This design was run with modified .lib files in place of the original ASAP7 PDK's. Gate delays, capacitances and power were changed (see the excerpt below), so these are not the results of the original ASAP7. The PDK's .lef, .gds and wire RC files are unchanged.

### config.mk
export PLATFORM = asap7
export DESIGN_NAME = rr_tag_sched
export DESIGN_NICKNAME = d
export VERILOG_FILES = /design/src/rtl/rr_tag_sched.sv
export SDC_FILE = /design/constraint.sdc
export NUM_CORES = 1
export LEC_CHECK = 0
export BC_NLDM_LIB_FILES = /design/modified/asap7sc7p5t_AO_RVT_FF_nldm_211120.lib /design/modified/asap7sc7p5t_INVBUF_RVT_FF_nldm_220122.lib /design/modified/asap7sc7p5t_OA_RVT_FF_nldm_211120.lib /design/modified/asap7sc7p5t_SIMPLE_RVT_FF_nldm_211120.lib /design/modified/asap7sc7p5t_SEQ_RVT_FF_nldm_220123.lib
export BUFFER_PORTS_ARGS = -buffer_cell BUFx2_ASAP7_75t_R
export CELL_PAD_IN_SITES_DETAIL_PLACEMENT = 1
export CELL_PAD_IN_SITES_GLOBAL_PLACEMENT = 1
export CORE_MARGIN = 1
export CORE_UTILIZATION = 25
export CORNER = BC
export CTS_CLUSTER_SIZE = 10
export DETAILED_ROUTE_END_ITERATION = 12
export GPL_TIMING_DRIVEN = 0
export MAX_ROUTING_LAYER = M5
export PLACE_DENSITY_LB_ADDON = 0.15
export SYNTH_ARGS = -nofsm -noshare
export SYNTH_HDL_FRONTEND = slang
export SYNTH_SLANG_ARGS = --single-unit
export TNS_END_PERCENT = 5
### constraint.sdc
# times in ps, capacitances in fF
create_clock -name clock -period 430 [get_ports clock]
set_input_delay 43 -clock clock [delete_from_list [all_inputs] [get_ports clock]]
set_output_delay 43 -clock clock [all_outputs]
set_load 1 [all_outputs]
### src/rtl/rr_tag_sched.sv
// rr_tag_sched -- read-request scheduler for the PCIe TX read-request port.
//
// Arbitrates DMA read requests from up to NCH host-to-FPGA channels in
// round-robin order. Each accepted request gets a PCIe tag from that
// channel's 8-slot pool, and the number of requests in flight is capped
// globally at MAX_OUT. Tags come back through the completion path
// (cpl_valid/cpl_tag) once their final completion has arrived.
// Every request is a fixed 512-byte read, so address bits [8:0] are dropped.
//
// Ports:
//   clock, reset     system clock; synchronous active-high reset
//   ch_valid[NCH]    channel has a request pending (held until ch_ready)
//   ch_addr[64*NCH]  request byte address, channel i at [64*i+63:64*i]
//   ch_ready[NCH]    one-cycle accept pulse to the granted channel
//   ch_slot[3]       slot given to the accepted request (valid with ch_ready)
//   rr_valid/rr_ready/rr_addr/rr_tag  request handshake to the TX engine
//   cpl_valid/cpl_tag  tag release from the completion path
//   outstanding[6]   number of tags currently busy
//   err_release      sticky flag: a release named a tag that was not busy
module rr_tag_sched #(
    parameter int NCH     = 4,
    parameter int MAX_OUT = 16
) (
    input  logic              clock,
    input  logic              reset,
    input  logic [NCH-1:0]    ch_valid,
    input  logic [64*NCH-1:0] ch_addr,
    output logic [NCH-1:0]    ch_ready,
    output logic [2:0]        ch_slot,
    output logic              rr_valid,
    input  logic              rr_ready,
    output logic [63:0]       rr_addr,
    output logic [7:0]        rr_tag,
    input  logic              cpl_valid,
    input  logic [7:0]        cpl_tag,
    output logic [5:0]        outstanding,
    output logic              err_release
);

    typedef enum logic {
        IDLE  = 1'b0,
        ISSUE = 1'b1
    } state_t;

    state_t              state_p0;
    logic [8*NCH-1:0]    busy_p0;      // bit 8*ch+slot set while that tag is in flight
    logic [1:0]          ptr_p0;       // round-robin start point

    logic                can_issue;
    logic [NCH-1:0]      elig;
    logic                grant_any;
    logic [1:0]          grant_ch;
    logic [NCH-1:0]      grant_onehot;
    logic [2:0]          grant_slot;
    logic [63:0]         grant_addr;
    logic [1:0]          ptr_next;
    logic                do_alloc;
    logic [8*NCH-1:0]    alloc_mask;
    logic                rel_hit;
    logic                rel_ok;
    logic                rel_bad;
    logic [8*NCH-1:0]    release_mask;

    // Eligibility, round-robin pick and slot choice, all from the pre-edge
    // busy bitmap so a tag released this cycle is not handed out again
    // until the next one.
    always_comb begin
        can_issue = (outstanding < 6'(MAX_OUT));
        for (int i = 0; i < NCH; i++) begin
            elig[i] = ch_valid[i] & ~(&busy_p0[8*i +: 8]) & can_issue;
        end

        // Scan from the farthest candidate back to the pointer so the last
        // match wins: that is the first eligible channel at/after ptr_p0.
        grant_any = 1'b0;
        grant_ch  = 2'd0;
        for (int k = NCH - 1; k >= 0; k--) begin
            for (int i = 0; i < NCH; i++) begin
                if (elig[i] && (((int'(ptr_p0) + k) % NCH) == i)) begin
                    grant_any = 1'b1;
                    grant_ch  = 2'(i);
                end
            end
        end

        grant_onehot = '0;
        grant_addr   = 64'd0;
        for (int i = 0; i < NCH; i++) begin
            if (grant_ch == 2'(i)) begin
                grant_onehot[i] = 1'b1;
                grant_addr      = ch_addr[64*i +: 64];
            end
        end

        // Lowest free slot of the granted channel.
        grant_slot = 3'd0;
        for (int s = 7; s >= 0; s--) begin
            for (int i = 0; i < NCH; i++) begin
                if ((grant_ch == 2'(i)) && !busy_p0[8*i + s]) begin
                    grant_slot = 3'(s);
                end
            end
        end

        ptr_next = (grant_ch == 2'(NCH - 1)) ? 2'd0 : grant_ch + 2'd1;

        do_alloc   = (state_p0 == IDLE) && grant_any;
        alloc_mask = '0;
        for (int b = 0; b < 8*NCH; b++) begin
            alloc_mask[b] = do_alloc && (5'(b) == {grant_ch, grant_slot});
        end
    end

    // Release decode. Matching the tag against every bit position also
    // rejects channel numbers at or above NCH, since no such bit exists.
    always_comb begin
        rel_hit = 1'b0;
        for (int b = 0; b < 8*NCH; b++) begin
            if ((cpl_tag[4:0] == 5'(b)) && busy_p0[b]) begin
                rel_hit = 1'b1;
            end
        end
        rel_ok  = cpl_valid && (cpl_tag[7:5] == 3'd0) && rel_hit;
        rel_bad = cpl_valid && !rel_ok;

        release_mask = '0;
        for (int b = 0; b < 8*NCH; b++) begin
            release_mask[b] = rel_ok && (cpl_tag[4:0] == 5'(b));
        end
    end

    always_ff @(posedge clock) begin
        if (reset) begin
            state_p0    <= IDLE;
            busy_p0     <= '0;
            ptr_p0      <= 2'd0;
            ch_ready    <= '0;
            ch_slot     <= 3'd0;
            rr_valid    <= 1'b0;
            rr_addr     <= 64'd0;
            rr_tag      <= 8'd0;
            outstanding <= 6'd0;
            err_release <= 1'b0;
        end else begin
            busy_p0  <= (busy_p0 & ~release_mask) | alloc_mask;
            ch_ready <= '0;

            // An allocation and a release in the same cycle cancel out.
            if (do_alloc && !rel_ok) begin
                outstanding <= outstanding + 6'd1;
            end else if (!do_alloc && rel_ok) begin
                outstanding <= outstanding - 6'd1;
            end

            if (rel_bad) begin
                err_release <= 1'b1;
            end

            case (state_p0)
                IDLE: begin
                    if (grant_any) begin
                        ch_ready <= grant_onehot;
                        ch_slot  <= grant_slot;
                        rr_addr  <= grant_addr & ~64'h1FF;
                        rr_tag   <= {3'b000, grant_ch, grant_slot};
                        rr_valid <= 1'b1;
                        ptr_p0   <= ptr_next;
                        state_p0 <= ISSUE;
                    end
                end
                ISSUE: begin
                    if (rr_ready) begin
                        rr_valid <= 1'b0;
                        state_p0 <= IDLE;
                    end
                end
                default: state_p0 <= IDLE;
            endcase
        end
    end

endmodule

### asap7_excerpts/config.mk
# From asap7/config.mk (excerpt)
# A value set with ?= is a default, which the design's own settings replace.
export DONT_USE_CELLS          = *x1p*_ASAP7* *xp*_ASAP7*
export DONT_USE_CELLS          += SDF* ICG*
export IO_PLACER_H             ?= M4
export IO_PLACER_V             ?= M5
export MIN_ROUTING_LAYER       ?= M2
export MIN_CLK_ROUTING_LAYER   ?= M4
export MAX_ROUTING_LAYER       ?= M7
### asap7_excerpts/tech.lef
# From asap7/lef/asap7_tech_1x_201209.lef (excerpt)
LAYER M1
  TYPE ROUTING ;
  DIRECTION VERTICAL ;
  PITCH 0.036 ;
  WIDTH 0.018 ;
END M1
LAYER M2
  TYPE ROUTING ;
  DIRECTION HORIZONTAL ;
  WIDTH 0.018 ;
  PITCH 0.045 0.036 ;
END M2
LAYER M3
  TYPE ROUTING ;
  DIRECTION VERTICAL ;
  PITCH 0.036 ;
  WIDTH 0.018 ;
END M3
LAYER M4
  TYPE ROUTING ;
  DIRECTION HORIZONTAL ;
  PITCH 0.048 ;
  WIDTH 0.024 ;
END M4
LAYER M5
  TYPE ROUTING ;
  DIRECTION VERTICAL ;
  PITCH 0.048 ;
  WIDTH 0.024 ;
END M5
LAYER M6
  TYPE ROUTING ;
  DIRECTION HORIZONTAL ;
  PITCH 0.064 ;
  WIDTH 0.032 ;
END M6
LAYER M7
  TYPE ROUTING ;
  DIRECTION VERTICAL ;
  PITCH 0.064 ;
  WIDTH 0.032 ;
  TYPE ROUTING ;
  DIRECTION VERTICAL ;
END M7
# From asap7/lef/asap7sc7p5t_28_R_1x_220121a.lef (excerpt)
SITE asap7sc7p5t
  CLASS CORE ;
  SIZE 0.054 BY 0.270 ;
END asap7sc7p5t
### asap7_excerpts/setRC.tcl
# From asap7/setRC.tcl (excerpt)
# Resistance in kohm and capacitance in fF, per um of wire. Final timing uses extracted values instead.
set_layer_rc -layer M2 -resistance 4.62311E-02 -capacitance 1.84542E-01
set_layer_rc -layer M3 -resistance 3.63251E-02 -capacitance 1.53955E-01
set_layer_rc -layer M4 -resistance 2.03083E-02 -capacitance 1.89434E-01
set_layer_rc -layer M5 -resistance 1.93005E-02 -capacitance 1.71593E-01
set_layer_rc -layer M6 -resistance 1.18619E-02 -capacitance 1.76146E-01
set_layer_rc -layer M7 -resistance 1.25311E-02 -capacitance 1.47030E-01
set_wire_rc -signal -resistance 3.23151E-02 -capacitance 1.73323E-01
set_wire_rc -clock -resistance 5.13971E-02 -capacitance 1.44549E-01
### asap7_excerpts/modified/cells.lib
/* Modified .lib (not the original ASAP7 values) */
/* An excerpt, not the whole library; the values are the modified ones that the flow read. Cells:
   for some kinds of gate, the type with the most instances after synthesis of run 1. It also covers
   part of the worst setup path after synthesis of run 1. Some of that path's arcs have their delay
   table, with only the index points near the path's slews and loads. Where several tables fit an
   arc's edges, the slowest sets its delay; tables that set no delay on this path are left out. The
   other tables are samples, cut to their first index points. All files have the units and
   conditions of the first. Everything else is left out. */
/* /design/modified/asap7sc7p5t_AO_RVT_FF_nldm_211120.lib (modified) */
library (asap7sc7p5t_AO_RVT_FF_nldm_211120) {
  delay_model : table_lookup;
  capacitive_load_unit (1,ff);
  leakage_power_unit : "1pW";
  time_unit : "1ps";
  voltage_unit : "1V";
  nom_voltage : 0.77;
  lu_table_template (delay_template_7x7_x1) {
    variable_1 : input_net_transition;
    variable_2 : total_output_net_capacitance;
  }
  power_lut_template (power_template_7x7_x1) {
    variable_1 : input_transition_time;
    variable_2 : total_output_net_capacitance;
  }
  cell (AO221x1_ASAP7_75t_R) {
    area : 0.1458;
    leakage_power () {
      value : 194.862;
    }
    pin (Y) {
      direction : output;
      function : "(A1 * A2) + (B1 * B2) + (C)";
      max_capacitance : 46.08;
      timing () {
        related_pin : "A1";
        timing_sense : positive_unate;
        timing_type : combinational;
        cell_rise (delay_template_7x7_x1) {
          index_1 ("5, 10, 20");
          index_2 ("0.72, 1.44, 2.88");
          values ( \
            "15.9163, 17.9589, 21.469", \
            "16.9865, 19.0318, 22.5522", \
            "19.4134, 21.4508, 24.9594" \
          );
        }
      }
      internal_power () {
        related_pin : "C";
        when : "(!A1 * !A2 * !B1 * !B2)";
        rise_power (power_template_7x7_x1) {
          index_1 ("5, 10, 20");
          index_2 ("0.72, 1.44, 2.88");
          values ( \
            "0.152364, 0.158467, 0.165248", \
            "0.147894, 0.153712, 0.159048", \
            "0.14324, 0.145837, 0.151402" \
          );
        }
      }
    }
    pin (A1) {
      direction : input;
      capacitance : 0.529642;
    }
    pin (A2) {
      direction : input;
      capacitance : 0.495114;
    }
    pin (B1) {
      direction : input;
      capacitance : 0.576139;
    }
    pin (B2) {
      direction : input;
      capacitance : 0.542962;
    }
    pin (C) {
      direction : input;
      capacitance : 0.539756;
    }
  }
}
/* /design/modified/asap7sc7p5t_INVBUF_RVT_FF_nldm_220122.lib (modified) */
library (asap7sc7p5t_INVBUF_RVT_FF_nldm_211120) {
  lu_table_template (delay_template_7x7_x1) {
    variable_1 : input_net_transition;
    variable_2 : total_output_net_capacitance;
  }
  cell (BUFx2_ASAP7_75t_R) {
    area : 0.0729;
    leakage_power () {
      value : 183.525;
    }
    pin (Y) {
      direction : output;
      function : "A";
      max_capacitance : 92.16;
      timing () {
        related_pin : "A";
        timing_sense : positive_unate;
        timing_type : combinational;
        cell_rise (delay_template_7x7_x1) {
          index_1 ("5, 10");
          index_2 ("5.76, 11.52");
          values ( \
            "18.2846, 25.6566", \
            "19.7462, 27.1169" \
          );
        }
      }
    }
    pin (A) {
      direction : input;
      capacitance : 0.611665;
    }
  }
  cell (INVx1_ASAP7_75t_R) {
    area : 0.04374;
    leakage_power () {
      value : 51.8598;
    }
    pin (Y) {
      direction : output;
      function : "!A";
      max_capacitance : 46.08;
      timing () {
        related_pin : "A";
        timing_sense : negative_unate;
        timing_type : combinational;
        cell_fall (delay_template_7x7_x1) {
          index_1 ("10, 20, 40, 80");
          index_2 ("2.88, 5.76, 11.52");
          values ( \
            "9.55055, 15.0987, 26.2548", \
            "12.0615, 17.8493, 28.9257", \
            "15.7032, 22.8899, 34.3618", \
            "20.1776, 29.9266, 44.5494" \
          );
        }
      }
    }
    pin (A) {
      direction : input;
      capacitance : 0.875156;
    }
  }
}
/* /design/modified/asap7sc7p5t_OA_RVT_FF_nldm_211120.lib (modified) */
library (asap7sc7p5t_OA_RVT_FF_nldm_211120) {
  lu_table_template (delay_template_7x7_x1) {
    variable_1 : input_net_transition;
    variable_2 : total_output_net_capacitance;
  }
  power_lut_template (power_template_7x7_x1) {
    variable_1 : input_transition_time;
    variable_2 : total_output_net_capacitance;
  }
  cell (OA211x2_ASAP7_75t_R) {
    area : 0.11664;
    leakage_power () {
      value : 152.719;
    }
    pin (Y) {
      direction : output;
      function : "(A1 * B * C) + (A2 * B * C)";
      max_capacitance : 92.16;
      timing () {
        related_pin : "A2";
        timing_sense : positive_unate;
        timing_type : combinational;
        cell_rise (delay_template_7x7_x1) {
          index_1 ("5, 10");
          index_2 ("1.44, 2.88, 5.76");
          values ( \
            "15.6962, 18.1074, 22.0646", \
            "16.6937, 19.0682, 23.0347" \
          );
        }
      }
      internal_power () {
        related_pin : "C";
        when : "(!A1 * A2 * B)";
        rise_power (power_template_7x7_x1) {
          index_1 ("5, 10, 20");
          index_2 ("1.44, 2.88, 5.76");
          values ( \
            "0.186241, 0.191109, 0.198603", \
            "0.184514, 0.189217, 0.196776", \
            "0.18237, 0.186344, 0.188662" \
          );
        }
      }
    }
    pin (A1) {
      direction : input;
      capacitance : 0.579048;
    }
    pin (A2) {
      direction : input;
      capacitance : 0.610348;
    }
    pin (B) {
      direction : input;
      capacitance : 0.467608;
    }
    pin (C) {
      direction : input;
      capacitance : 0.478569;
    }
  }
}
/* /design/modified/asap7sc7p5t_SIMPLE_RVT_FF_nldm_211120.lib (modified) */
library (asap7sc7p5t_SIMPLE_RVT_FF_nldm_250407) {
  lu_table_template (delay_template_7x7) {
    variable_1 : input_net_transition;
    variable_2 : total_output_net_capacitance;
  }
  cell (AND2x2_ASAP7_75t_R) {
    area : 0.08748;
    pin (Y) {
      direction : output;
      function : "(A * B)";
      max_capacitance : 92.16;
      timing () {
        related_pin : "B";
        timing_sense : positive_unate;
        timing_type : combinational;
        cell_rise (delay_template_7x7) {
          index_1 ("5, 10");
          index_2 ("1.44, 2.88, 5.76");
          values ( \
            "9.45919, 11.0916, 13.8984", \
            "10.4048, 12.0301, 14.8456" \
          );
        }
      }
    }
    pin (A) {
      direction : input;
      capacitance : 0.576838;
    }
    pin (B) {
      direction : input;
      capacitance : 0.588551;
    }
  }
  cell (AND3x1_ASAP7_75t_R) {
    area : 0.08748;
    cell_leakage_power : 90.92;
    leakage_power () {
      value : 90.92;
    }
    pin (Y) {
      direction : output;
      function : "(A * B * C)";
      max_capacitance : 46.08;
    }
    pin (A) {
      direction : input;
      capacitance : 0.666388;
    }
    pin (B) {
      direction : input;
      capacitance : 0.624696;
    }
    pin (C) {
      direction : input;
      capacitance : 0.658325;
    }
  }
  cell (FAx1_ASAP7_75t_R) {
    area : 0.20412;
    cell_leakage_power : 302.494;
    leakage_power () {
      value : 302.494;
    }
    pin (CON) {
      direction : output;
      function : "(!A * !B) + (!A * !CI) + (!B * !CI)";
      max_capacitance : 46.08;
    }
    pin (SN) {
      direction : output;
      function : "(A * B * !CI) + (A * !B * CI) + (!A * B * CI) + (!A * !B * !CI)";
      max_capacitance : 46.08;
    }
    pin (A) {
      direction : input;
      capacitance : 3.04449;
    }
    pin (B) {
      direction : input;
      capacitance : 3.34055;
    }
    pin (CI) {
      direction : input;
      capacitance : 2.46042;
    }
  }
  cell (MAJx2_ASAP7_75t_R) {
    area : 0.13122;
    pin (Y) {
      direction : output;
      function : "(A * B) + (A * C) + (B * C)";
      max_capacitance : 92.16;
      timing () {
        related_pin : "C";
        timing_sense : positive_unate;
        timing_type : combinational;
        when : "(!A * B)";
        cell_fall (delay_template_7x7) {
          index_1 ("20, 40");
          index_2 ("2.88, 5.76");
          values ( \
            "26.5869, 30.9172", \
            "30.7147, 35.123" \
          );
        }
      }
    }
    pin (A) {
      direction : input;
      capacitance : 0.983533;
    }
    pin (B) {
      direction : input;
      capacitance : 1.86354;
    }
    pin (C) {
      direction : input;
      capacitance : 1.60482;
    }
  }
  cell (NAND2x1_ASAP7_75t_R) {
    area : 0.08748;
    cell_leakage_power : 149.697;
    leakage_power () {
      value : 149.697;
    }
    pin (Y) {
      direction : output;
      function : "(!A) + (!B)";
      max_capacitance : 46.08;
      timing () {
        related_pin : "A";
        timing_sense : negative_unate;
        timing_type : combinational;
        cell_rise (delay_template_7x7) {
          index_1 ("5, 10, 20");
          index_2 ("0.72, 1.44, 2.88");
          values ( \
            "7.44474, 9.36691, 13.1033", \
            "9.01822, 10.9519, 14.7137", \
            "11.8025, 14.1033, 18.0134" \
          );
        }
      }
    }
    pin (A) {
      direction : input;
      capacitance : 1.62926;
    }
    pin (B) {
      direction : input;
      capacitance : 1.63163;
    }
  }
  cell (NOR2x1_ASAP7_75t_R) {
    area : 0.08748;
    cell_leakage_power : 85.3236;
    leakage_power () {
      value : 85.3236;
    }
    pin (Y) {
      direction : output;
      function : "(!A * !B)";
      max_capacitance : 46.08;
      timing () {
        related_pin : "A";
        timing_sense : negative_unate;
        timing_type : combinational;
        cell_rise (delay_template_7x7) {
          index_1 ("5, 10, 20");
          index_2 ("0.72, 1.44, 2.88");
          values ( \
            "4.46188, 5.70414, 8.13384", \
            "5.26333, 6.54524, 8.9871", \
            "6.29585, 7.82425, 10.5375" \
          );
        }
      }
    }
    pin (A) {
      direction : input;
      capacitance : 1.1766;
    }
    pin (B) {
      direction : input;
      capacitance : 1.19253;
    }
  }
  cell (OR2x2_ASAP7_75t_R) {
    area : 0.08748;
    pin (Y) {
      direction : output;
      function : "(A) + (B)";
      max_capacitance : 92.16;
      timing () {
        related_pin : "B";
        timing_sense : positive_unate;
        timing_type : combinational;
        cell_rise (delay_template_7x7) {
          index_1 ("10, 20, 40");
          index_2 ("1.44, 2.88");
          values ( \
            "15.043, 17.3886", \
            "17.8193, 20.1622", \
            "21.6832, 24.0893" \
          );
        }
      }
    }
    pin (A) {
      direction : input;
      capacitance : 0.643013;
    }
    pin (B) {
      direction : input;
      capacitance : 0.640687;
    }
  }
  cell (OR4x1_ASAP7_75t_R) {
    area : 0.10206;
    cell_leakage_power : 83.9968;
    leakage_power () {
      value : 83.9968;
    }
    pin (Y) {
      direction : output;
      function : "(A) + (B) + (C) + (D)";
      max_capacitance : 46.08;
    }
    pin (A) {
      direction : input;
      capacitance : 0.735762;
    }
    pin (B) {
      direction : input;
      capacitance : 0.687282;
    }
    pin (C) {
      direction : input;
      capacitance : 0.685814;
    }
    pin (D) {
      direction : input;
      capacitance : 0.706096;
    }
  }
  cell (TIELOx1_ASAP7_75t_R) {
    area : 0.04374;
    cell_leakage_power : 2.03477;
    leakage_power () {
      value : 2.03477;
    }
    pin (L) {
      direction : output;
      function : "0";
    }
  }
  cell (XNOR2x2_ASAP7_75t_R) {
    area : 0.16038;
    cell_leakage_power : 375.107;
    leakage_power () {
      value : 375.107;
    }
    pin (Y) {
      direction : output;
      function : "(A * B) + (!A * !B)";
      max_capacitance : 92.16;
      timing () {
        related_pin : "B";
        timing_sense : non_unate;
        timing_type : combinational;
        cell_rise (delay_template_7x7) {
          index_1 ("5, 10");
          index_2 ("1.44, 2.88");
          values ( \
            "13.5879, 15.1108", \
            "14.5712, 16.0894" \
          );
        }
      }
    }
    pin (A) {
      direction : input;
      capacitance : 1.645;
    }
    pin (B) {
      direction : input;
      capacitance : 1.5418;
    }
  }
}
/* /design/modified/asap7sc7p5t_SEQ_RVT_FF_nldm_220123.lib (modified) */
library (asap7sc7p5t_SEQ_RVT_FF_nldm_220123) {
  lu_table_template (delay_template_7x7) {
    variable_1 : input_net_transition;
    variable_2 : total_output_net_capacitance;
  }
  power_lut_template (passive_power_template_7x1) {
    variable_1 : input_transition_time;
  }
  cell (DFFHQNx1_ASAP7_75t_R) {
    area : 0.2916;
    leakage_power () {
      value : 348.112;
    }
    pin (QN) {
      direction : output;
      function : "IQN";
      max_capacitance : 46.08;
      timing () {
        related_pin : "CLK";
        timing_sense : non_unate;
        timing_type : rising_edge;
        cell_rise (delay_template_7x7) {
          index_1 ("5, 10, 20");
          index_2 ("0.72, 1.44");
          values ( \
            "30.3794, 33.3776", \
            "31.795, 34.7574", \
            "34.1025, 37.1025" \
          );
        }
      }
    }
    pin (CLK) {
      direction : input;
      capacitance : 0.558551;
      internal_power () {
        when : "(!D * !QN)";
        fall_power (passive_power_template_7x1) {
          index_1 ("5, 10, 20");
          values ( \
            "0.59125, 0.586477, 0.58223" \
          );
        }
      }
    }
    pin (D) {
      direction : input;
      capacitance : 0.664844;
    }
    ff (IQN,IQNN) {
      clocked_on : "CLK";
      next_state : "!D";
    }
  }
}
Results with the modified .lib:
-- The excerpt's cells in the synthesized netlist of run 1
- cells by type (cell ; count ; area (um2)):
    AO221x1 ; 114 ; 16.621
    DFFHQNx1 ; 107 ; 31.201
    INVx1 ; 90 ; 3.937
    BUFx2 ; 85 ; 6.196
    OA211x2 ; 68 ; 7.932
    AND3x1 ; 32 ; 2.799
    OR4x1 ; 25 ; 2.552
    AND2x2 ; 21 ; 1.837
    NOR2x1 ; 11 ; 0.962
    NAND2x1 ; 7 ; 0.612
    OR2x2 ; 5 ; 0.437
    XNOR2x2 ; 4 ; 0.642
    FAx1 ; 1 ; 0.204
    MAJx2 ; 1 ; 0.131
    TIELOx1 ; 1 ; 0.044
    other types (26) ; 183 ; 23.051
    all cells ; 755 ; 99.159

-- Cell delays on the worst setup path before layout of run 1
No wires, ideal clock.
- path kind: input port to flip-flop
- input arrival: 43.0 ps
- arcs (cell ; arc ; edge in and out ; slew at the input (ps) ; fanout ; load (fF) ; cell delay (ps) ; arrival at the output (ps)):
    BUFx2 ; A -> Y ; rise -> rise ; 0.0 ; 10 ; 7.54 ; 19.1 ; 62.1
    OR2x2 ; B -> Y ; rise -> rise ; 23.9 ; 1 ; 0.61 ; 17.2 ; 79.3
    BUFx2 ; A -> Y ; rise -> rise ; 5.9 ; 8 ; 6.05 ; 18.9 ; 98.2
    OR3x1 ; C -> Y ; rise -> rise ; 19.8 ; 2 ; 1.30 ; 16.4 ; 114.6
    OA222x2 ; A2 -> Y ; rise -> rise ; 10.5 ; 1 ; 0.61 ; 20.2 ; 134.9
    OA211x2 ; A2 -> Y ; rise -> rise ; 7.3 ; 1 ; 0.67 ; 14.9 ; 149.7
    AND4x1 ; A -> Y ; rise -> rise ; 6.6 ; 5 ; 4.36 ; 20.4 ; 170.2
    OAI21x1 ; A2 -> Y ; rise -> fall ; 20.4 ; 7 ; 7.86 ; 19.6 ; 189.8
    MAJx2 ; C -> Y ; fall -> fall ; 33.5 ; 1 ; 3.34 ; 30.1 ; 219.9
    FAx1 ; B -> CON ; fall -> rise ; 14.2 ; 1 ; 0.88 ; 19.0 ; 238.8
    INVx1 ; A -> Y ; rise -> fall ; 33.0 ; 3 ; 3.00 ; 14.7 ; 253.5
    OR4x1 ; A -> Y ; fall -> fall ; 18.4 ; 1 ; 0.67 ; 24.8 ; 278.4
    OA21x2 ; B -> Y ; fall -> fall ; 10.0 ; 1 ; 1.40 ; 11.7 ; 290.0
    XNOR2x2 ; B -> Y ; fall -> rise ; 6.7 ; 1 ; 0.59 ; 13.0 ; 303.1
    AND2x2 ; B -> Y ; rise -> rise ; 4.4 ; 1 ; 0.66 ; 8.5 ; 311.5
- data arrival time: 311.5 ps
- data required time: 416.7 ps
- path slack: 105.2 ps

Results with the modified .lib:
==> flow_summary.ini, run 1 <==
[detailed_routing]
wire_per_inst_um = 3.27
drt_first_iter_violations = 407
first_pass_iters = 6
post-route-drc-count = 0
drt_wl_total_um = 4040
vias = 9652
ant_nets = 0
dr_wl_m3_um = 1760
viasPerCell = 7.83
wl_m4_um = 427
drt-m2-wl_um = 1690

[floorplan]
rows = 73
ios = 359
dieWidth_um = 21.9
die_area_um2 = 480
die_h_um = 21.9
initial_core_util_pct = 25.3
coreArea_um2 = 392

[worst_setup_path]
reg2reg_to = outstanding[3]
worst_ep_arrival_time_ps = 371
r2r_cells = 13
required_ps = 475
cp-end-kind = register
critPathLaunchType = register
reg2reg_from = busy_p0[16]
cp_max_fo = 9
worstSetupPathType = reg2reg
regToRegSetupSlack_ps = 104

[cts]
postCtsSetupBuffers = 0
cts-buffers-inserted = 9
cts_htree_levels = 3
worstSkewPairLatency_ps = 52
cts_buffer_depth = 2
holdBufCountCts = 0
clk_pin_slew_worst_paths_ps = 24
cts_resized = 0
clock_sinks = 107
cts_tree = built
cts-root-buf = BUFx4

[grt]
grt-ovfl-total = 0
grt_max_degree = 18
grt_pass1_vias = 8901
grt_pass1_wl_um = 5780
grt_use_total_pct = 12.8

[placed_design]
hpwl_um = 3220
io_buffers = 305
routabilityCongestion = 0.632
place_area_um2 = 126
post-place-ws_ps = 82.0

[synth]
yosysTopAreaCellShare_pct = 31.5
ys_ff_latch = 107
synthArstFlopShare_pct = 0
syn_inst = 755
yosysMostFrequentCell = AO221x1
synth_cell_types = 41
ys.flop_type = DFFHQNx1
synth_top_cell_by_area = DFFHQNx1
synth_area_leaders = DFFHQNx1 (31%), AO221x1 (17%), OA211x2 (8.0%)
netlist_area_um2 = 99.2
syn_area_per_cell_um2 = 0.131
yosysWarnings = 1
seq_area_frac_synth_pct = 31.5
ys_top_cells_by_count = AO221x1 (114), DFFHQNx1 (107), INVx1 (90)

[timing]
slew_viol_final = 0
clock.fmax_ghz = 3.07
finalSetupViolCount = 0
clock_skew_ps = 5.60
max_slew_margin_pct = 82.3
finalHoldViolations = 0
tightest_slew_ps = 56.5
postLayoutSetupSlackWorst_ps = 104
post-route-period-util_pct = 75.9
setup_tns_ps = 0
layout_min_cycle_time_ps = 326
rsz0062_at_grt = false

[min_path]
hp-start = rr_ready
holdPathStages = 3
min_path_type = in2reg
whs_endpoint = state_p0

[finish]
area_growth_pct = 29.1
fillers = 2304
fin_area_um2 = 128
drive_gt1_share_pct = 49.8
diodes = 0
layout.nets = 1355

[pwr]
total_power_mw = 1.61
leakage_nw = 138
power_density_mw_per_mm2 = 12600
ir_worst_vdd_v = 0.00279

[run_status]
status = finished, final reports clean

[flow_run]
max_cap_violations = 0
[how the worst max path moves through the flow]
stage / from / slack, ps / endpoint
finish: busy_p0[16] / 104 / outstanding[3]
global route: busy_p0[16] / 96 / outstanding[3]
CTS: busy_p0[16] / 104 / outstanding[3]
detailed placement: cpl_tag[3] / 82 / outstanding[3]
global placement: cpl_tag[3] / 79 / outstanding[3]
floorplan: cpl_tag[3] / 105 / outstanding[3]
[registers in the layout, summed over array words and instances (netlist names)]
| signal | cells |
|---|---|
| err_release | 1 |
| rr_valid | 1 |
| ptr_p0 | 2 |
| outstanding | 6 |
| ch_ready | 4 |
| rr_tag | 3 |
| rr_addr | 55 |
| state_p0 | 1 |
| ch_slot | 2 |
| busy_p0 | 32 |
[where the power goes]
part	switching [mW]	internal [mW]
Combinational	0.489	0.443
Clock	0.145	0.0770
Sequential	0.0492	0.413
Total	0.682	0.933
[routing by layer]
layer,vias up,share of wire (%),track usage [%]
M7,-,0,-
M6,0,0,-
M5,0,3.9,2.63
M4,161,11,3.38
M3,731,44,18.2
M2,5169,42,23.8
M1,3591,-,-
[through the flow]
stage,util (%),hold WS (ps),cells
finish,32.7,8.32,1233
global route,32.7,5.06,1233
CTS,32.7,5.03,1233
detailed placement,32.2,39.2,1217
global placement,32.2,39.4,1217
floorplan,-,38.3,766
[final cells by class]
type                       count  area, um2  share of cell area (%)
tie                           12      0.525                   0.410
clock buffer                  12       1.59                    1.24
sequential                   107       31.2                    24.4
buffer                        88       6.63                    5.18
multi-input combinational    469       57.3                    44.8
clock inverter                 4      0.321                   0.251
inverter                      90       3.94                    3.07
tap                          146       4.26                    3.32
timing repair buffer         305       22.2                    17.4
[cells in the final DEF (no fill, tap or decap), types with 7 or more instances in the layout]
cell type and n:
AND4x1 9, INVx1 90, OAI21x1 12, OA21x2 15, OR5x1 7, AND3x1 32, AOI21x1 31, OR3x1 16
AO31x2 7, DFFHQNx1 107, AO32x1 19, AO21x1 14, OR4x1 25, NOR2x1 11, AOI211x1 13, AO22x1 15
AO221x1 114, NAND2x1 7, BUFx4 9, TIELOx1 12, OA211x2 68, BUFx2 390, AND2x2 21
[cell families after synthesis]
| logic type | count (synthesis) | share of synthesized area [%] |
|---|---|---|
| simple gates | 143 | 13.9 |
| flops | 107 | 31.5 |
| other cells | 1 | 0.0441 |
| buf+inv | 178 | 10.7 |
| xor+xnor | 4 | 0.647 |
| compound gates | 320 | 43.0 |
| fa+ha+maj | 2 | 0.338 |
[worst max-delay path: stages (launching register included)]
cell      delay [ps]
DFFHQNx1          53
OR4x1             43
OA21x2            22
OR3x1             26
OA21x2            17
BUFx2             22
OAI21x1           18
MAJx2             28
FAx1              18
INVx1             18
OR4x1             14
OA21x2            14
XNOR2x2           13
AND2x2             9
Note: power is estimated with default switching activity, not from simulation.
==> inputs of run 2 (changes only) <==
Clock period 430 ps to 318 ps, I/O delays scaled along.
Results with the modified .lib:
==> run 2 against run 1 <==
  * Setup slack lost 100 ps
  * Via count grew 3.2%
  * Flip-flop and latch count is the same
  * Final cell count grew 2.7%
  * Global-route usage grew 0.091 points
  * Register-to-register slack lost 100 ps
  * First-iteration DRC count shrank 8.1%
  * Clock skew shrank 0.25 ps
  * Die area is the same
  * Hold slack lost 5.8 ps
  * Power grew 36%
  * Critical endpoint is now busy_p0[16]
  * Largest cell class unchanged
  * Largest power group unchanged
==> flow_summary.ini, run 2 (synthesis gave the netlist of run 1 again) <==
[run_status]
status = finished, final reports clean

[finish]
largest_register_ffs = 55
drive_gt1_share_pct = 53.2
multi_input_area_um2 = 57.4
fin_area_um2 = 131
reg.largest.list = rr_addr (55), busy_p0 (32), outstanding (6)
final_util_pct = 33.5
layout_commonest_cell = BUFx2
regArea_um2 = 31.5
diodes = 0
fillers = 2328
most-common-layout-cells = BUFx2 (391), AO221x1 (114), INVx1 (90), DFFHQNx1 (86), OA211x2 (68)
area_growth_pct = 32.3
regMostFlops = rr_addr
layout.nets = 1388

[cts]
cts_htree_levels = 3
clock_sinks = 107
cts_tree = built
cts-buffers-inserted = 9
clk_pin_slew_worst_paths_ps = 25
cts_buffer_depth = 2
cts-root-buf = BUFx4
worstSkewPairLatency_ps = 52

[placed_design]
routabilityCongestion = 0.632
post-place-ws_ps = -18.8
hpwl_um = 3220
io_buffers = 305
place_area_um2 = 126

[pwr]
p_seq_share_pct = 28.3
swShare_pct = 42.1
leakage_nw = 150
power_density_mw_per_mm2 = 16800
p_int_mw = 1.27
pwr-share-clk_pct = 13.6
ir_worst_vdd_v = 0.00381
pwr-share-comb_pct = 58.1
p_switching_mw = 0.927
total_power_mw = 2.20

[grt]
grt_use_total_pct = 12.9
grt_max_degree = 18
grt_pass1_wl_um = 5820
grt-ovfl-total = 0
grt_pass1_vias = 8951

[worst_setup_path]
critPathTopFamily = compound AO/OA/AOI/OAI gates
worstSetupPathType = reg2reg
max_stage_delay_ps = 49
critPathLaunchType = register
worst_ep_arrival_time_ps = 357
reg2reg_from = busy_p0[3]
cp-end-kind = register
cp_slowest_cell = DFFHQNx2
path_buf_inv = 1
required_ps = 360
cp_cell_sequence = OR4x2 -> OA211x2 -> BUFx6f -> AO32x2 -> OR2x6 -> AO222x2 -> OR2x2 -> OR3x1 -> AOI22x1 -> AO31x2
crit_start = busy_p0[3]
cp_max_fo = 8

[floorplan]
rows = 73
ios = 359
dieWidth_um = 21.9
initial_core_util_pct = 25.3
die_h_um = 21.9
coreArea_um2 = 392
die_area_um2 = 480

[timing]
finalSetupViolCount = 0
finalHoldViolations = 0
clock.fmax_ghz = 3.17
rsz0062_at_grt = true
post-route-period-util_pct = 99.1
slew_viol_final = 0
max_slew_margin_pct = 81.8
layout_min_cycle_time_ps = 315
tightest_slew_ps = 58.3
clock_skew_ps = 5.35
postLayoutSetupSlackWorst_ps = 2.96

[detailed_routing]
ant_nets = 0
viasPerCell = 7.87
drt_wl_total_um = 4090
drt_first_iter_violations = 374
vias = 9962
first_pass_iters = 6
wire_per_inst_um = 3.23
post-route-drc-count = 0

[min_path]
hp-start = reset
min_path_type = in2reg

[flow_run]
max_cap_violations = 0
run 2: path summary, 6_finish.rpt:
kind	to	depth (start not counted)	slack, ps
worst max-delay path	busy_p0[16]	10	3
worst max register to register	busy_p0[16]	10	3
worst min register to register	err_release	2	41
worst min-delay path	busy_p0[0]	3	3
run 2: through the flow:
stage / std cells / setup TNS, ps / hold slack (ps)
floorplan: 766 / 0 / 34.3
finish: 1266 / 0 / 2.52
global route: 1266 / -3.43 / 0.128
CTS: 1242 / 0 / 0.469
global placement: 1217 / -48.5 / 39.4
detailed placement: 1217 / -32.7 / 39.2
run 2: cell type report:
| class | instances | area share (%) |
|---|---|---|
| Multi-Input combinational cell | 469 | 43.7 |
| Clock inverter | 4 | 0.244 |
| Inverter | 90 | 3.00 |
| Buffer | 88 | 5.07 |
| Sequential cell | 107 | 24.0 |
| Tap cell | 146 | 3.24 |
| Clock buffer | 12 | 1.21 |
| Tie cell | 12 | 0.400 |
| Timing Repair Buffer | 338 | 19.1 |
run 2: worst min-delay path: cells and delay by family:
family / cells / cell delay (ps)
buf+inv: 1 / 16
compound gates: 2 / 16
run 2: power by group through the flow:
stage / clock network (mW) / logic (mW) / registers (mW)
floorplan: 0 / 0.958 / 0.630
finish: 0.300 / 1.28 / 0.623
global placement: 0 / 1.27 / 0.643
CTS: 0.307 / 1.28 / 0.623
detailed placement: 0 / 1.26 / 0.643
global route: 0.321 / 1.35 / 0.629
run 2: timing repair:
item | in CTS | in global routing
hold buffers | 2 | 0
endpoints found under the setup margin | 1 | 22
setup buffers | 7 | 24
gates cloned | 0 | 0
pin swaps | 2 | 4
gates resized for setup | 12 | 11
endpoints found under the hold margin | 2 | 0
run 2: layer usage:
layer / vias up / track usage (%) / routed length [um]
M6: 0 / - / 0
M7: - / - / 0
M1: 3657 / - / -
M3: 757 / 18.4 / 1790
M5: 0 / 2.64 / 162
M2: 5380 / 23.9 / 1710
M4: 168 / 3.51 / 434
==> inputs of run 3 (changes only) <==
Settings changed: CORE_ASPECT_RATIO set to 0.8.
Results with the modified .lib:
==> run 3 against run 2 <==
  * Die area up 0.11%
  * Register-to-register slack got worse by 3 ps
  * Flip-flop and latch count unchanged
  * Largest power group unchanged
  * Clock power up 7.3%
  * Combinational power about the same
==> flow_summary.ini, run 3 (synthesis gave the netlist of run 1 again) <==
[run_status]
status = finished, final reports clean

[finish]
fillers = 2319
largest_register_ffs = 55
fin_area_um2 = 129
most-common-layout-cells = BUFx2 (390), AO221x1 (114), INVx1 (90), DFFHQNx1 (90), OA211x2 (68)
regMostFlops = rr_addr
drive_gt1_share_pct = 52.0
reg.largest.list = rr_addr (55), busy_p0 (32), outstanding (6)
final_util_pct = 33.1
layout_commonest_cell = BUFx2
diodes = 0
layout.nets = 1366
area_growth_pct = 30.2
fin_cells = 1228

[worst_setup_path]
critPathCapture = busy_p0[18]
cp_slowest_cell = DFFHQNx2
cp_cell_sequence = OR4x2 -> OA211x2 -> BUFx6f -> AO32x2 -> AO32x1 -> OR4x1 -> OR4x1 -> AND3x2 -> NAND2x2 -> BUFx6f -> AO32x1
worst_ep_arrival_time_ps = 353
crit_start = busy_p0[3]
required_ps = 353
critPathLaunchType = register
max_stage_delay_ps = 50
worstSetupPathType = reg2reg
cp_max_fo = 10
reg2reg_from = busy_p0[3]
regToRegSetupSlack_ps = 0.4
cp-end-kind = register
reg2reg_to = busy_p0[18]
r2r_cells = 11

[timing]
max_slew_margin_pct = 82.9
rsz0062_at_grt = true
layout_min_cycle_time_ps = 318
fin_hold_ws_ps = 6.65
clock_skew_ps = 3.49
clock.fmax_ghz = 3.15
tightest_slew_ps = 54.6
finalHoldViolations = 0
finalSetupViolCount = 0
post-route-period-util_pct = 99.9
slew_viol_final = 0

[grt]
grt_use_total_pct = 12.5
grt_max_degree = 18
grt-ovfl-total = 0
grt_pass1_vias = 9081
grt_pass1_wl_um = 5590

[cts]
cts_tree = built
cts-root-buf = BUFx8
cts_htree_levels = 3
clk_pin_slew_worst_paths_ps = 16
worstSkewPairLatency_ps = 43
cts_buffer_depth = 2
clock_sinks = 107
cts-buffers-inserted = 9

[placed_design]
dp_cells = 1201
routabilityCongestion = 0.630
io_buffers = 305
place_area_um2 = 126
hpwl_um = 3190

[floorplan]
ios = 359
die_h_um = 19.8
dieWidth_um = 24.3
die_area_um2 = 481
initial_core_util_pct = 25.5
coreArea_um2 = 390
rows = 65

[detailed_routing]
first_pass_iters = 5
wire_per_inst_um = 3.25
vias = 10000
post-route-drc-count = 0
drt_wl_total_um = 4000
drt_first_iter_violations = 412
ant_nets = 0
viasPerCell = 8.14

[pwr]
ir_worst_vdd_v = 0.00351
leakage_nw = 144
power_density_mw_per_mm2 = 17100

[min_path]
min_path_type = in2reg
hp-start = rr_ready

[flow_run]
max_cap_violations = 0
-- run 3: worst min-delay path by stage --
stage                     slack [ps]           to  depth (start not counted)
after floorplan                   34   busy_p0[0]                          2
after detailed placement          40  err_release                          2
after global placement            39  err_release                          2
after CTS                          4     state_p0                          3
after global routing               5     state_p0                          3
final                              7     state_p0                          3
-- run 3: final cells by class --
type,count,area (um2),share of cell area [%]
Inverter,90,3.94,3.05
Buffer,88,6.63,5.14
Clock buffer,11,1.81,1.40
Sequential cell,107,31.4,24.4
Tap cell,130,3.79,2.94
Tie cell,12,0.525,0.407
Multi-Input combinational cell,469,57.4,44.4
Timing Repair Buffer,316,23.2,18.0
Clock inverter,5,0.394,0.305
-- run 3: repair_timing --
item | 4_1_cts | 5_1_grt
hold buffers | 0 | 0
endpoints found under the setup margin | 1 | 24
pin swaps | 3 | 3
setup buffers | 6 | 5
gates resized for setup | 11 | 8
-- run 3: critical path, delay by kind of cell, from the launching register on --
| family | cells | cell delay [ps] |
|---|---|---|
| DFF | 1 | 50 |
| AOI/OAI and AO/OA | 4 | 86 |
| and+or+nand+nor | 5 | 130 |
| buffers and inverters | 2 | 34 |
-- run 3: power breakdown --
group          leakage (nW)  internal [mW]  switching (mW)
Combinational          98.2          0.604           0.654
Sequential             41.8          0.563          0.0655
Clock                  3.70          0.120           0.202
-- run 3: per-stage QoR --
stage / total power [mW] / setup slack [ps] / setup TNS [ps]
final: 2.21 / 0.446 / 0
after detailed placement: 1.89 / -19.1 / -43.6
after floorplan: 1.59 / 4.37 / 0
after global routing: 2.30 / -5.53 / -43.1
after global placement: 1.90 / -19.4 / -50.3
after CTS: 2.22 / 0.334 / 0
-- run 3: metal layers --
layer  wire length [um]  track usage [%]
M6                    0                -
M7                    0                -
M4                  400             3.39
M2                 1620             23.2
M3                 1630             16.7
M5                  348             4.26
